==> config.mk <==
export PLATFORM = asap7
export DESIGN_NAME = synthesijer_fcomp32_core_flat
export DESIGN_NICKNAME = d
export VERILOG_FILES = /design/src/rtl/synthesijer_fcomp32_core_pkg.sv /design/src/rtl/synthesijer_fcomp32_core_if.sv /design/src/rtl/synthesijer_fcomp32_rel.sv /design/src/rtl/synthesijer_fcomp32_core.sv /design/src/flat_wrapper.sv
export SDC_FILE = /design/constraint.sdc
export NUM_CORES = 1
export LEC_CHECK = 0
export BUFFER_PORTS_ARGS = -buffer_cell BUFx2_ASAP7_75t_R
export CORE_UTILIZATION = 50
export CORNER = BC
export DETAILED_ROUTE_END_ITERATION = 8
export GPL_ROUTABILITY_DRIVEN = 1
export PLACE_DENSITY = 0.74
export SETUP_SLACK_MARGIN = 50.0
export SYNTH_ARGS = -nofsm -noshare
export SYNTH_HDL_FRONTEND = slang
export SYNTH_HIERARCHICAL = 1
export SYNTH_MINIMUM_KEEP_SIZE = 0
export SYNTH_SLANG_ARGS = --single-unit
==> constraint.sdc <==
# times in ps, capacitances in fF
create_clock -name clk -period 410 [get_ports clk]
set_clock_uncertainty 5 [all_clocks]
set_input_delay 20.5 -clock clk [delete_from_list [all_inputs] [get_ports clk]]
set_output_delay 20.5 -clock clk [all_outputs]
set_load 2 [all_outputs]
==> src/rtl/synthesijer_fcomp32_core_pkg.sv <==
// Shared constants and types for the binary32 compare engine:
// op codes, condition-code bit layout, field positions and result decode.
package synthesijer_fcomp32_core_pkg;

   localparam int unsigned SIGN_BIT = 31;
   localparam int unsigned EXP_MSB  = 30;
   localparam int unsigned EXP_LSB  = 23;
   localparam int unsigned MANT_MSB = 22;

   localparam int unsigned OP_MSB = 5;
   localparam int unsigned OP_LSB = 3;

   localparam int unsigned CC_UNORD = 3;
   localparam int unsigned CC_GT    = 2;
   localparam int unsigned CC_LT    = 1;
   localparam int unsigned CC_EQ    = 0;

   typedef enum logic [2:0] {
      FCMP_UNORD = 3'd0,
      FCMP_LT    = 3'd1,
      FCMP_EQ    = 3'd2,
      FCMP_LE    = 3'd3,
      FCMP_GT    = 3'd4,
      FCMP_NE    = 3'd5,
      FCMP_GE    = 3'd6,
      FCMP_CC    = 3'd7
   } fcmp_op_e;

   // Field order matches the condition-code bit indices above.
   typedef struct packed {
      logic unord;
      logic gt;
      logic lt;
      logic eq;
   } rel_t;

   typedef struct packed {
      logic     valid;
      rel_t     cc;
      fcmp_op_e op;
   } stage_t;

   function automatic logic [7:0] fcmp_decode(input fcmp_op_e op, input rel_t cc);
      logic [7:0] r;
      r = '0;
      case (op)
         FCMP_UNORD: r[0] = cc.unord;
         FCMP_LT:    r[0] = cc.lt;
         FCMP_EQ:    r[0] = cc.eq;
         FCMP_LE:    r[0] = cc.lt | cc.eq;
         FCMP_GT:    r[0] = cc.gt;
         FCMP_NE:    r[0] = ~cc.eq;
         FCMP_GE:    r[0] = cc.gt | cc.eq;
         FCMP_CC:    r[CC_UNORD:CC_EQ] = cc;
         default:    r = '0;
      endcase
      return r;
   endfunction

endpackage

==> src/rtl/synthesijer_fcomp32_core_if.sv <==
// AXI4-Stream channel bundle of the compare engine: three operand/op inputs
// joined into one result stream.
interface synthesijer_fcomp32_core_if;
   logic [31:0] s_axis_a_tdata;
   logic        s_axis_a_tvalid;
   logic        s_axis_a_tready;
   logic [31:0] s_axis_b_tdata;
   logic        s_axis_b_tvalid;
   logic        s_axis_b_tready;
   logic [7:0]  s_axis_operation_tdata;
   logic        s_axis_operation_tvalid;
   logic        s_axis_operation_tready;
   logic [7:0]  m_axis_result_tdata;
   logic        m_axis_result_tvalid;
   logic        m_axis_result_tready;

   modport slave (
      input  s_axis_a_tdata, s_axis_a_tvalid,
      output s_axis_a_tready,
      input  s_axis_b_tdata, s_axis_b_tvalid,
      output s_axis_b_tready,
      input  s_axis_operation_tdata, s_axis_operation_tvalid,
      output s_axis_operation_tready,
      output m_axis_result_tdata, m_axis_result_tvalid,
      input  m_axis_result_tready
   );

   modport master (
      output s_axis_a_tdata, s_axis_a_tvalid,
      input  s_axis_a_tready,
      output s_axis_b_tdata, s_axis_b_tvalid,
      input  s_axis_b_tready,
      output s_axis_operation_tdata, s_axis_operation_tvalid,
      input  s_axis_operation_tready,
      input  m_axis_result_tdata, m_axis_result_tvalid,
      output m_axis_result_tready
   );
endinterface

==> src/rtl/synthesijer_fcomp32_rel.sv <==
// Combinational binary32 relation: unordered / equal / less / greater,
// with optional flushing of subnormals to signed zero.
module synthesijer_fcomp32_rel
   import synthesijer_fcomp32_core_pkg::*;
#(
   parameter bit DENORM_FLUSH = 1'b1
) (
   input  logic [31:0] a,
   input  logic [31:0] b,
   output logic        unord,
   output logic        eq,
   output logic        lt,
   output logic        gt
);

   logic        a_nan, b_nan, a_zero, b_zero, a_less;
   logic [30:0] a_mag, b_mag;

   always_comb begin
      a_nan  = (a[EXP_MSB:EXP_LSB] == '1) && (a[MANT_MSB:0] != '0);
      b_nan  = (b[EXP_MSB:EXP_LSB] == '1) && (b[MANT_MSB:0] != '0);
      a_zero = (a[EXP_MSB:EXP_LSB] == '0) && ((a[MANT_MSB:0] == '0) || DENORM_FLUSH);
      b_zero = (b[EXP_MSB:EXP_LSB] == '0) && ((b[MANT_MSB:0] == '0) || DENORM_FLUSH);
      a_mag  = a_zero ? '0 : a[EXP_MSB:0];
      b_mag  = b_zero ? '0 : b[EXP_MSB:0];
      a_less = a_mag < b_mag;

      unord = a_nan | b_nan;
      eq    = 1'b0;
      lt    = 1'b0;
      gt    = 1'b0;
      if (!unord) begin
         if (a_zero && b_zero) begin
            eq = 1'b1;
         end else if (a[SIGN_BIT] != b[SIGN_BIT]) begin
            lt = a[SIGN_BIT];
            gt = b[SIGN_BIT];
         end else if (a_mag == b_mag) begin
            eq = 1'b1;
         end else begin
            // Same sign: negative operands invert the magnitude order.
            lt = a_less ^ a[SIGN_BIT];
            gt = ~(a_less ^ a[SIGN_BIT]);
         end
      end
   end

endmodule

==> src/rtl/synthesijer_fcomp32_core.sv <==
// Single-precision compare engine: joins A/B/op beats, compares through a
// LATENCY-deep global-stall pipeline and returns one result byte per beat.
module synthesijer_fcomp32_core
   import synthesijer_fcomp32_core_pkg::*;
#(
   parameter int unsigned LATENCY      = 2,
   parameter bit          DENORM_FLUSH = 1'b1
) (
   input logic                          clk,
   input logic                          reset,
   synthesijer_fcomp32_core_if.slave    bus
);

   logic        adv, fire;
   logic        out_valid;
   logic [7:0]  out_data;
   logic [31:0] rel_a, rel_b;
   logic        head_valid;
   fcmp_op_e    head_op;
   logic        rel_unord, rel_eq, rel_lt, rel_gt;
   stage_t      head, tail;

   assign adv  = !out_valid || bus.m_axis_result_tready;
   assign fire = reset && adv && bus.s_axis_a_tvalid && bus.s_axis_b_tvalid
                 && bus.s_axis_operation_tvalid;

   assign bus.s_axis_a_tready         = fire;
   assign bus.s_axis_b_tready         = fire;
   assign bus.s_axis_operation_tready = fire;
   assign bus.m_axis_result_tvalid    = out_valid;
   assign bus.m_axis_result_tdata     = out_data;

   // With a single stage the relation is evaluated straight off the inputs.
   if (LATENCY == 1) begin : g_direct
      assign rel_a      = bus.s_axis_a_tdata;
      assign rel_b      = bus.s_axis_b_tdata;
      assign head_valid = fire;
      assign head_op    = fcmp_op_e'(bus.s_axis_operation_tdata[OP_MSB:OP_LSB]);
   end else begin : g_s0
      logic        s0_valid;
      logic [31:0] s0_a, s0_b;
      fcmp_op_e    s0_op;

      always_ff @(posedge clk) begin
         if (!reset) begin
            s0_valid <= 1'b0;
            s0_a     <= '0;
            s0_b     <= '0;
            s0_op    <= FCMP_UNORD;
         end else if (adv) begin
            s0_valid <= fire;
            if (fire) begin
               s0_a  <= bus.s_axis_a_tdata;
               s0_b  <= bus.s_axis_b_tdata;
               s0_op <= fcmp_op_e'(bus.s_axis_operation_tdata[OP_MSB:OP_LSB]);
            end
         end
      end

      assign rel_a      = s0_a;
      assign rel_b      = s0_b;
      assign head_valid = s0_valid;
      assign head_op    = s0_op;
   end

   synthesijer_fcomp32_rel #(.DENORM_FLUSH(DENORM_FLUSH)) u_rel (
      .a     (rel_a),
      .b     (rel_b),
      .unord (rel_unord),
      .eq    (rel_eq),
      .lt    (rel_lt),
      .gt    (rel_gt)
   );

   assign head = '{valid: head_valid,
                   cc:    '{unord: rel_unord, gt: rel_gt, lt: rel_lt, eq: rel_eq},
                   op:    head_op};

   if (LATENCY > 2) begin : g_mid
      stage_t mid_q [LATENCY-2];

      always_ff @(posedge clk) begin
         if (!reset) begin
            for (int unsigned i = 0; i < LATENCY - 2; i++) mid_q[i] <= '0;
         end else if (adv) begin
            mid_q[0] <= head;
            for (int unsigned i = 1; i < LATENCY - 2; i++) mid_q[i] <= mid_q[i-1];
         end
      end

      assign tail = mid_q[LATENCY-3];
   end else begin : g_nomid
      assign tail = head;
   end

   always_ff @(posedge clk) begin
      if (!reset) begin
         out_valid <= 1'b0;
         out_data  <= '0;
      end else if (adv) begin
         out_valid <= tail.valid;
         if (tail.valid) out_data <= fcmp_decode(tail.op, tail.cc);
      end
   end

endmodule

==> src/flat_wrapper.sv <==
// flat-port wrapper written by rule: the top's interface ports become plain ports
module synthesijer_fcomp32_core_flat import synthesijer_fcomp32_core_pkg::*;
#(
   parameter int unsigned LATENCY      = 2,
   parameter bit          DENORM_FLUSH = 1'b1
)
  (clk, reset, bus_s_axis_a_tdata, bus_s_axis_a_tvalid, bus_s_axis_a_tready, bus_s_axis_b_tdata, bus_s_axis_b_tvalid, bus_s_axis_b_tready, bus_s_axis_operation_tdata, bus_s_axis_operation_tvalid, bus_s_axis_operation_tready, bus_m_axis_result_tdata, bus_m_axis_result_tvalid, bus_m_axis_result_tready);
  synthesijer_fcomp32_core_if bus_i ();
  input logic clk;
  input logic reset;
  input wire logic [$bits(bus_i.s_axis_a_tdata)-1:0] bus_s_axis_a_tdata;
  input wire logic [$bits(bus_i.s_axis_a_tvalid)-1:0] bus_s_axis_a_tvalid;
  output wire logic [$bits(bus_i.s_axis_a_tready)-1:0] bus_s_axis_a_tready;
  input wire logic [$bits(bus_i.s_axis_b_tdata)-1:0] bus_s_axis_b_tdata;
  input wire logic [$bits(bus_i.s_axis_b_tvalid)-1:0] bus_s_axis_b_tvalid;
  output wire logic [$bits(bus_i.s_axis_b_tready)-1:0] bus_s_axis_b_tready;
  input wire logic [$bits(bus_i.s_axis_operation_tdata)-1:0] bus_s_axis_operation_tdata;
  input wire logic [$bits(bus_i.s_axis_operation_tvalid)-1:0] bus_s_axis_operation_tvalid;
  output wire logic [$bits(bus_i.s_axis_operation_tready)-1:0] bus_s_axis_operation_tready;
  output wire logic [$bits(bus_i.m_axis_result_tdata)-1:0] bus_m_axis_result_tdata;
  output wire logic [$bits(bus_i.m_axis_result_tvalid)-1:0] bus_m_axis_result_tvalid;
  input wire logic [$bits(bus_i.m_axis_result_tready)-1:0] bus_m_axis_result_tready;
  assign bus_i.s_axis_a_tdata = bus_s_axis_a_tdata;
  assign bus_i.s_axis_a_tvalid = bus_s_axis_a_tvalid;
  assign bus_s_axis_a_tready = bus_i.s_axis_a_tready;
  assign bus_i.s_axis_b_tdata = bus_s_axis_b_tdata;
  assign bus_i.s_axis_b_tvalid = bus_s_axis_b_tvalid;
  assign bus_s_axis_b_tready = bus_i.s_axis_b_tready;
  assign bus_i.s_axis_operation_tdata = bus_s_axis_operation_tdata;
  assign bus_i.s_axis_operation_tvalid = bus_s_axis_operation_tvalid;
  assign bus_s_axis_operation_tready = bus_i.s_axis_operation_tready;
  assign bus_m_axis_result_tdata = bus_i.m_axis_result_tdata;
  assign bus_m_axis_result_tvalid = bus_i.m_axis_result_tvalid;
  assign bus_i.m_axis_result_tready = bus_m_axis_result_tready;
  synthesijer_fcomp32_core #(.LATENCY(LATENCY), .DENORM_FLUSH(DENORM_FLUSH)) u_core (.clk(clk), .reset(reset), .bus(bus_i));
endmodule
==> metrics.md, run 1 <==
| Metric | Value |
|---|---|
| Worst supply voltage drop on vdd | 5.51 mV |
| Crit path buffers/inverters | 2 |
| Fraction of layout cells with a size suffix above 1 | 44.8% |
| Nature of the critical path startpoint | flop |
| Total overflow reported by the global router | 0 |
| Average size of a mapped cell | 0.117 sq um |
| Placer Congestion | 0.562 |
| Syn Inst Count | 529 |
| ANT cells | 0 |
| Standard cell core area | 120 sq um |
| Portion of the clock cycle consumed by the worst path in the final layout | 90.1% |
| Overall die area | 173 sq um |
| WP data arrival | 409 ps |
| Capture endpoint of the worst hold path | u_core/g_s0.s0_b[29] |
| Clock buffer depth | 2 |
| Port Buf Inserts | 80 |
| Worst-margin pin slew | 205 ps |
| Max_slew headroom | 36.1% |
| Num CTS Buffers | 9 |
| Cell at the root of the clock tree | BUFx4_ASAP7_75t_R |
| Worst R2R End | u_core/bus.m_axis_result_tdata[0] |
| Critical Path End Type | flop |
| Net switching power | 0.191 mW |
| Run status | finished, final reports clean |
| Finish-stage setup viols | 0 |
| Detailed-route DRC error count | 0 |
| Initial DRC Count | 153 |
| Starting Density | 51.9% |
| Clock slew seen by the registers of the worst setup and hold paths | 17 ps |
| Data required time of the critical path | 449 ps |
| Total of max-cap violations | 0 |
| Number of max-slew violations in the final report | 0 |
| Part of the total power dissipated in combinational logic | 29.8% |
| Signed area change from the synthesized netlist to the final layout | 32.0% |
| Worst hold-check path type | input pin to flop |
| Critical Setup Path Class | flop to flop |
| Number of unique standard cell types used by synthesis | 33 |
| Power density of the placed cells | 8300 mW/mm^2 |
| Cell with the most instances on the worst path | AND5x1_ASAP7_75t_R |
| Timing-limited maximum frequency | 2710 MHz |
| Overall routing resource usage | 10.2% |
| Sum Neg Setup Slack | 0 ps |
| R2R Setup Slk | 40 ps |
| Number of failing hold endpoints at the final stage | 0 |
| Final HPWL DP | 945 um |
| Internal portion of total power | 0.490 mW |
| Portion of total power attributed to sequential cells | 41.8% |
| Post-route core utilization | 68.6% |
| Vias in the first global route | 5422 |
| Number of non-filler instances in the completed layout | 835 |
| Per-cell via count in the routed design | 6.70 |
| Slowest cell on crit path | OR5x1_ASAP7_75t_R |
| Yosys reg bits | 73 |
| Worst skew pair latency | 47 ps |
| DP Cell Count | 666 |
| H-tree lvl count | 3 |
| R2R cell count | 14 |
| Clock period minus worst slack | 370 ps |
| Clock power frac | 28.5% |
| Yosys warns | 34 |
| Cell area after technology mapping | 62.1 sq um |
| Die height | 13.1 um |
| First-pass GRT wire length | 2.38 mm |
| Unrepaired setup endpoints after global routing | true |
| Net count reported at finish | 829 |
| Clk sink count | 73 |
| Count of cells along the worst hold path | 4 |
| Average wire per standard cell | 1.69 um |
| Cell Rows | 40 |
| Pin count of the biggest net entering global routing | 73 |
| Sw Ratio | 28.0% |
| Number of placed I/O pins | 90 |
| Launch point of the worst reg-to-reg path | u_core/g_s0.s0_b[23] |
| Die Width | 13.1 um |
| Sequential element share of the synthesized area | 34.3% |
| Post-Place Worst Slack | 22.0 ps |
| Slowest stage delay, CP | 40 ps |
| Pre-Repair DR Iteration Count | 4 |
| Worst Min Path Start | bus_s_axis_b_tdata[29] |
| TritonCTS clock tree | done |
| Critical path launch point | u_core/g_s0.s0_b[23] |
| Reported leakage power | 57.5 nW |
| Total Routed Length | 1.41 mm |
| Final worst-path setup slack | 40.5 ps |
| Cell family contributing the most delay on the critical path | simple AND/OR/NAND/NOR gates |
| Largest fanout on the critical path | 14 |
| Remaining antenna violation count | 0 |
| Cell Chain, Critical Path | INVx2, OR4x2, BUFx6f, OAI21x1, OA22x2, AND5x1, NAND2x1, OR5x1, AO21x1, AND5x1, AND2x2, AO32x1, OR4x1, OA21x2 |
| Via total after detailed routing | 5592 |
## repair_timing
item / CTS / global route
hold buffers: 135 / 0
setup buffers: 16 / 0
endpoints found under the hold margin: 68 / 0
setup endpoints to repair: 1 / 1
resized for setup: 21 / 1
pin swaps: 8 / 4
cloned: 2 / 1
## tightest hold or removal path, stage by stage
cell,delay (ps)
BUFx2_ASAP7_75t_R,10
BUFx2_ASAP7_75t_R,12
BUFx2_ASAP7_75t_R,12
AO21x1_ASAP7_75t_R,14
## registers in the layout, summed over array words and instances (netlist names)
register                         count
u_core/bus.m_axis_result_tvalid      1
u_core/bus.m_axis_result_tdata       4
u_core/g_s0.s0_b                    32
u_core/g_s0.s0_op                    3
u_core/g_s0.s0_valid                 1
u_core/g_s0.s0_a                    32
## per-layer routing
metal	global-route usage, %	wire (um)	vias to the layer above
M5	4.33	70	0
M1	-	-	2285
M7	0	0	-
M6	0	0	0
M4	2.40	114	62
M3	20.9	708	360
M2	21.8	518	2885
## cell usage in the layout, fill, tap and decap left out, types with 4 or more instances in the layout
cell	synthesis	final
BUFx2_ASAP7_75t_R	22	216
AO21x1_ASAP7_75t_R	85	85
INVx1_ASAP7_75t_R	87	74
DFFHQNx1_ASAP7_75t_R	73	73
AND3x1_ASAP7_75t_R	72	72
OAI21x1_ASAP7_75t_R	28	28
BUFx3_ASAP7_75t_R	6	26
OA21x2_ASAP7_75t_R	24	24
INVx2_ASAP7_75t_R	1	14
NOR2x1_ASAP7_75t_R	11	11
OR5x1_ASAP7_75t_R	11	11
AND2x2_ASAP7_75t_R	11	11
BUFx4_ASAP7_75t_R	0	9
XNOR2x2_ASAP7_75t_R	9	9
AO32x1_ASAP7_75t_R	8	8
OR4x1_ASAP7_75t_R	12	8
OAI22x1_ASAP7_75t_R	7	7
AND5x1_ASAP7_75t_R	7	7
NAND2x1_ASAP7_75t_R	6	6
OR3x1_ASAP7_75t_R	5	5
AOI22x1_ASAP7_75t_R	5	5
BUFx6f_ASAP7_75t_R	2	5
AND4x1_ASAP7_75t_R	4	4
TIELOx1_ASAP7_75t_R	1	4
OR4x2_ASAP7_75t_R	0	4
## Yosys cell counts
cell type,n,area [sq um]
INVx1_ASAP7_75t_R,87,3.81
AO21x1_ASAP7_75t_R,85,7.44
DFFHQNx1_ASAP7_75t_R,73,21.3
AND3x1_ASAP7_75t_R,72,6.30
OAI21x1_ASAP7_75t_R,28,3.27
OA21x2_ASAP7_75t_R,24,2.45
BUFx2_ASAP7_75t_R,22,1.60
OR4x1_ASAP7_75t_R,12,1.22
AND2x2_ASAP7_75t_R,11,0.962
NOR2x1_ASAP7_75t_R,11,0.962
OR5x1_ASAP7_75t_R,11,1.28
XNOR2x2_ASAP7_75t_R,9,1.44
AO32x1_ASAP7_75t_R,8,0.933
BUFx4f_ASAP7_75t_R,8,0.933
AND5x1_ASAP7_75t_R,7,0.816
OAI22x1_ASAP7_75t_R,7,1.02
BUFx3_ASAP7_75t_R,6,0.525
NAND2x1_ASAP7_75t_R,6,0.525
AOI22x1_ASAP7_75t_R,5,0.729
OR3x1_ASAP7_75t_R,5,0.437
AND4x1_ASAP7_75t_R,4,0.408
AOI21x1_ASAP7_75t_R,3,0.350
NAND3x1_ASAP7_75t_R,3,0.481
OA211x2_ASAP7_75t_R,3,0.350
OA222x2_ASAP7_75t_R,3,0.525
OA22x2_ASAP7_75t_R,3,0.437
OR2x2_ASAP7_75t_R,3,0.262
XOR2x2_ASAP7_75t_R,3,0.481
AO221x1_ASAP7_75t_R,2,0.292
BUFx6f_ASAP7_75t_R,2,0.292
INVx2_ASAP7_75t_R,1,0.0583
TIELOx1_ASAP7_75t_R,1,0.0437
XNOR2x1_ASAP7_75t_R,1,0.175
## metrics by stage
stage	instance area, sq um	hold WS [ps]	total power [mW]
global route	82.0	1.02	0.697
floorplan	62.4	19.1	0.430
detailed placement	68.2	31.0	0.452
CTS	81.9	1.67	0.680
global placement	68.2	30.9	0.450
finish	82.0	3.33	0.681
## kinds of logic (layout without fill, tap and decap cells)
group	Yosys count	in the layout	synth area share, %
and+or+nand+nor	145	145	22.0
other	1	4	0.0704
buffers and inverters	126	349	11.6
DFF	73	73	34.3
AOI/OAI and AO/OA	171	171	28.6
xor gates and xnor gates	13	13	3.38
## cell type report
cell class / count / area [sq um]
Tap cell: 80 / 2.33
Clock inverter: 1 / 0.0729
Sequential cell: 73 / 21.3
Inverter: 88 / 4.05
Clock buffer: 14 / 1.69
Multi-Input combinational cell: 329 / 33.7
Tie cell: 4 / 0.175
Fill cell: 623 / 37.6
Timing Repair Buffer: 246 / 18.7
## worst max path at each step
| stage | end | cells past startpoint |
|---|---|---|
| after floorplan | u_core/bus.m_axis_result_tdata[0] | 14 |
| after global placement | u_core/bus.m_axis_result_tdata[0] | 14 |
| after global routing | u_core/bus.m_axis_result_tdata[0] | 15 |
| after CTS | u_core/bus.m_axis_result_tdata[0] | 13 |
| after detailed placement | u_core/bus.m_axis_result_tdata[0] | 14 |
| final | u_core/bus.m_axis_result_tdata[0] | 14 |
## power by group through the flow
stage / Sequential [mW] / Clock [mW] / Combinational, mW
3_3_place_gp: 0.294 / 0 / 0.157
5_1_grt: 0.284 / 0.202 / 0.210
6_report: 0.284 / 0.194 / 0.203
2_1_floorplan: 0.294 / 0 / 0.137
3_5_place_dp: 0.294 / 0 / 0.159
4_1_cts: 0.284 / 0.195 / 0.200
(Power assumes the default switching activity.)
==> inputs of run 2 (changes only) <==
--- a/config.mk
+++ b/config.mk
@@ -8,8 +8,10 @@
 export BUFFER_PORTS_ARGS = -buffer_cell BUFx2_ASAP7_75t_R
 export CORE_UTILIZATION = 50
 export CORNER = BC
+export CTS_BUF_LIST = BUFx4_ASAP7_75t_R
 export DETAILED_ROUTE_END_ITERATION = 8
 export GPL_ROUTABILITY_DRIVEN = 1
+export HOLD_SLACK_MARGIN = 5.0
 export PLACE_DENSITY = 0.74
 export SETUP_SLACK_MARGIN = 50.0
 export SYNTH_ARGS = -nofsm -noshare
==> run 2 against run 1 <==
Compared with the run above: setup slack improved by 3.5 ps; combinational power rose by 7%; register-to-register slack improved by 4 ps; power fell by 3.3%; via count rose by 6.6%; critical path depth did not move; cell count rose by 8.6%; cell area rose by 6.1%; clock power fell by 19%; die area did not move; sequential cell count did not move; critical path type unchanged; highest routed layer unchanged.
==> metrics.md, run 2 (synthesis gave the netlist of run 1 again) <==
| Metric | Value |
|---|---|
| Run status | finished, final reports clean |
| Worst supply voltage drop on vdd | 4.24 mV (-23%) |
| Final HPWL DP | 945 um (unchanged) |
| Die height | 13.1 um (unchanged) |
| Nature of the critical path startpoint | flop |
| Die Width | 13.1 um (unchanged) |
| Unrepaired setup endpoints after global routing | true |
| Worst skew pair latency | 48 ps (about the same) |
| Post-route core utilization | 72.7% (+4.2 points) |
| Slowest stage delay, CP | 41 ps (about the same) |
| Starting Density | 51.9% (unchanged) |
| Cell Rows | 40 (unchanged) |
| Clock slew seen by the registers of the worst setup and hold paths | 18 ps (about the same) |
| Vias in the first global route | 5506 (+1.5%) |
| Net switching power | 0.197 mW (+3.0%) |
| Worst-margin pin slew | 241 ps (+36.2 ps) |
| Number of max-slew violations in the final report | 0 (unchanged) |
| Total Routed Length | 1.54 mm (+9.3%) |
| Power density of the placed cells | 7570 mW/mm^2 (-8.8%) |
| Placer Congestion | 0.562 (unchanged) |
| Signed area change from the synthesized netlist to the final layout | 40.0% |
| Remaining antenna violation count | 0 (unchanged) |
| Total of max-cap violations | 0 (unchanged) |
| Total overflow reported by the global router | 0 (unchanged) |
| Critical Path End Type | flop |
| Crit path buffers/inverters | 2 (unchanged) |
| First-pass GRT wire length | 2.42 mm (+1.6%) |
| Sum Neg Setup Slack | 0 ps (unchanged) |
| Leading cell type in the layout, fill and taps excluded | BUFx2_ASAP7_75t_R |
| Critical Setup Path Class | flop to flop |
| Overall die area | 173 sq um (unchanged) |
| Final worst-path setup slack | 44.0 ps (+3.50 ps) |
| Clock buffer depth | 2 (unchanged) |
| Number of placed I/O pins | 90 (unchanged) |
| Clock period minus worst slack | 366 ps (-3.50 ps) |
| Footprint of the multi-input gates | 33.7 sq um (unchanged) |
| H-tree lvl count | 3 (unchanged) |
| Reg area | 21.3 sq um (unchanged) |
| TritonCTS clock tree | done |
| Pre-Repair DR Iteration Count | 4 (unchanged) |
| Clk sink count | 73 (unchanged) |
| Area after DPL | 68.2 sq um (unchanged) |
| Top library cells by usage in the layout, fill and taps aside | BUFx2_ASAP7_75t_R (282), AO21x1_ASAP7_75t_R (85), INVx1_ASAP7_75t_R (74), DFFHQNx1_ASAP7_75t_R (73), AND3x1_ASAP7_75t_R (72) |
| Via total after detailed routing | 5960 (+6.6%) |
| Initial DRC Count | 175 (+14%) |
| Max_slew headroom | 24.7% (-11 points) |
| Detailed-route DRC error count | 0 (unchanged) |
| ANT cells | 0 (unchanged) |
| Cell family contributing the most delay on the critical path | simple AND/OR/NAND/NOR gates |
| Worst hold-check path type | input pin to flop |
| Pin count of the biggest net entering global routing | 73 (unchanged) |
| Cell at the root of the clock tree | BUFx4_ASAP7_75t_R |
| Number of failing hold endpoints at the final stage | 0 (unchanged) |
| Timing-limited maximum frequency | 2730 MHz (+0.96%) |
| Slowest cell on crit path | OR4x2_ASAP7_75t_R |
| Num CTS Buffers | 9 (unchanged) |
| Standard cell core area | 120 sq um (unchanged) |
| Largest fanout on the critical path | 8 (-6) |
| Portion of total power attributed to sequential cells | 43.2% (+1.4 points) |
| Number of fill cells in the layout | 613 (-1.6%) |
| Post-Place Worst Slack | 22.0 ps (unchanged) |
| Reported leakage power | 61.7 nW (+7.4%) |
| Net count reported at finish | 901 (+8.7%) |
| Port Buf Inserts | 80 (unchanged) |
| Worst hold margin | 8.05 ps (+4.72 ps) |
| Overall routing resource usage | 10.4% (+0.26 points) |
| Portion of the clock cycle consumed by the worst path in the final layout | 89.3% (-0.85 points) |
| Finish-stage setup viols | 0 (unchanged) |
| Fraction of layout cells with a size suffix above 1 | 49.6% (+4.8 points) |
| Cell Chain, Critical Path | INVx2, OR4x2, OR2x2, BUFx4f, AND2x2, XNOR2x2, OR5x1, OR5x1, AO21x1, AND5x1, AND2x2, AO32x1, OR4x1, OA21x2 |
| Internal portion of total power | 0.462 mW (-5.8%) |
| Part of the total power dissipated in combinational logic | 32.9% (+3.1 points) |
| Sw Ratio | 29.9% (+1.8 points) |
| Average wire per standard cell | 1.70 um (+0.61%) |
| WP data arrival | 406 ps (-3 ps) |
| Clock power frac | 23.9% (-4.6 points) |
| Data required time of the critical path | 450 ps (about the same) |
| Non-Filler Cell Area, Final | 87.0 sq um (+6.1%) |
| Per-cell via count in the routed design | 6.57 (-1.9%) |
-- run 2: through the flow --
stage	total power [mW]	std cells
final	0.658	907
after global routing	0.674	907
after CTS	0.640	839
after detailed placement	0.452	666
after global placement	0.450	666
after floorplan	0.430	532
-- run 2: worst register-to-register path: cells and delay by family, from the launching register on --
family / cells / stage delay (ps)
XOR/XNOR: 1 / 18
flip-flops: 1 / 40
AO/OA/AOI/OAI: 3 / 57
AND/OR/NAND/NOR: 8 / 216
buffers and inverters: 2 / 28
-- run 2: area by class of cell --
class                      instances  area share [%]
tie                                4           0.201
multi-input combinational        329            38.7
tap                               80            2.68
inverter                          88            4.66
clock inverter                     5           0.352
sequential                        73            24.5
clock buffer                      10            1.17
timing repair buffer             318            27.7
-- run 2: power groups by stage --
stage               sequential [mW]  clock [mW]  combinational [mW]
finish                        0.284       0.157               0.217
global route                  0.285       0.165               0.224
CTS                           0.284       0.158               0.198
detailed placement            0.294           0               0.159
global placement              0.294           0               0.157
floorplan                     0.294           0               0.137
-- run 2: timing repair --
item | 4_1_cts | 5_1_grt
setup buffers | 15 | 6
hold buffers | 141 | 61
cloned | 2 | 1
pin swaps | 8 | 8
endpoints found under the setup margin | 1 | 1
resized for setup | 21 | 4
endpoints found under the hold margin | 68 | 21
-- run 2: worst paths after layout --
path,start,to,slack [ps],depth (start not counted)
worst min register to register,u_core/g_s0.s0_valid,u_core/bus.m_axis_result_tvalid,39,1
worst max-delay path,u_core/g_s0.s0_b[29],u_core/bus.m_axis_result_tdata[0],44,14
worst min-delay path,bus_m_axis_result_tready,u_core/bus.m_axis_result_tvalid,8,5
worst max register to register,u_core/g_s0.s0_b[29],u_core/bus.m_axis_result_tdata[0],44,14
-- run 2: metal layers --
layer,wire [um],track usage [%],up-vias,part of all wire (%)
M7,0,0,-,0
M6,0,0,0,0
M5,64,4.54,0,4.2
M4,132,2.46,69,8.6
M3,801,21.4,407,52
M2,543,22.2,3055,35
M1,-,-,2429,-
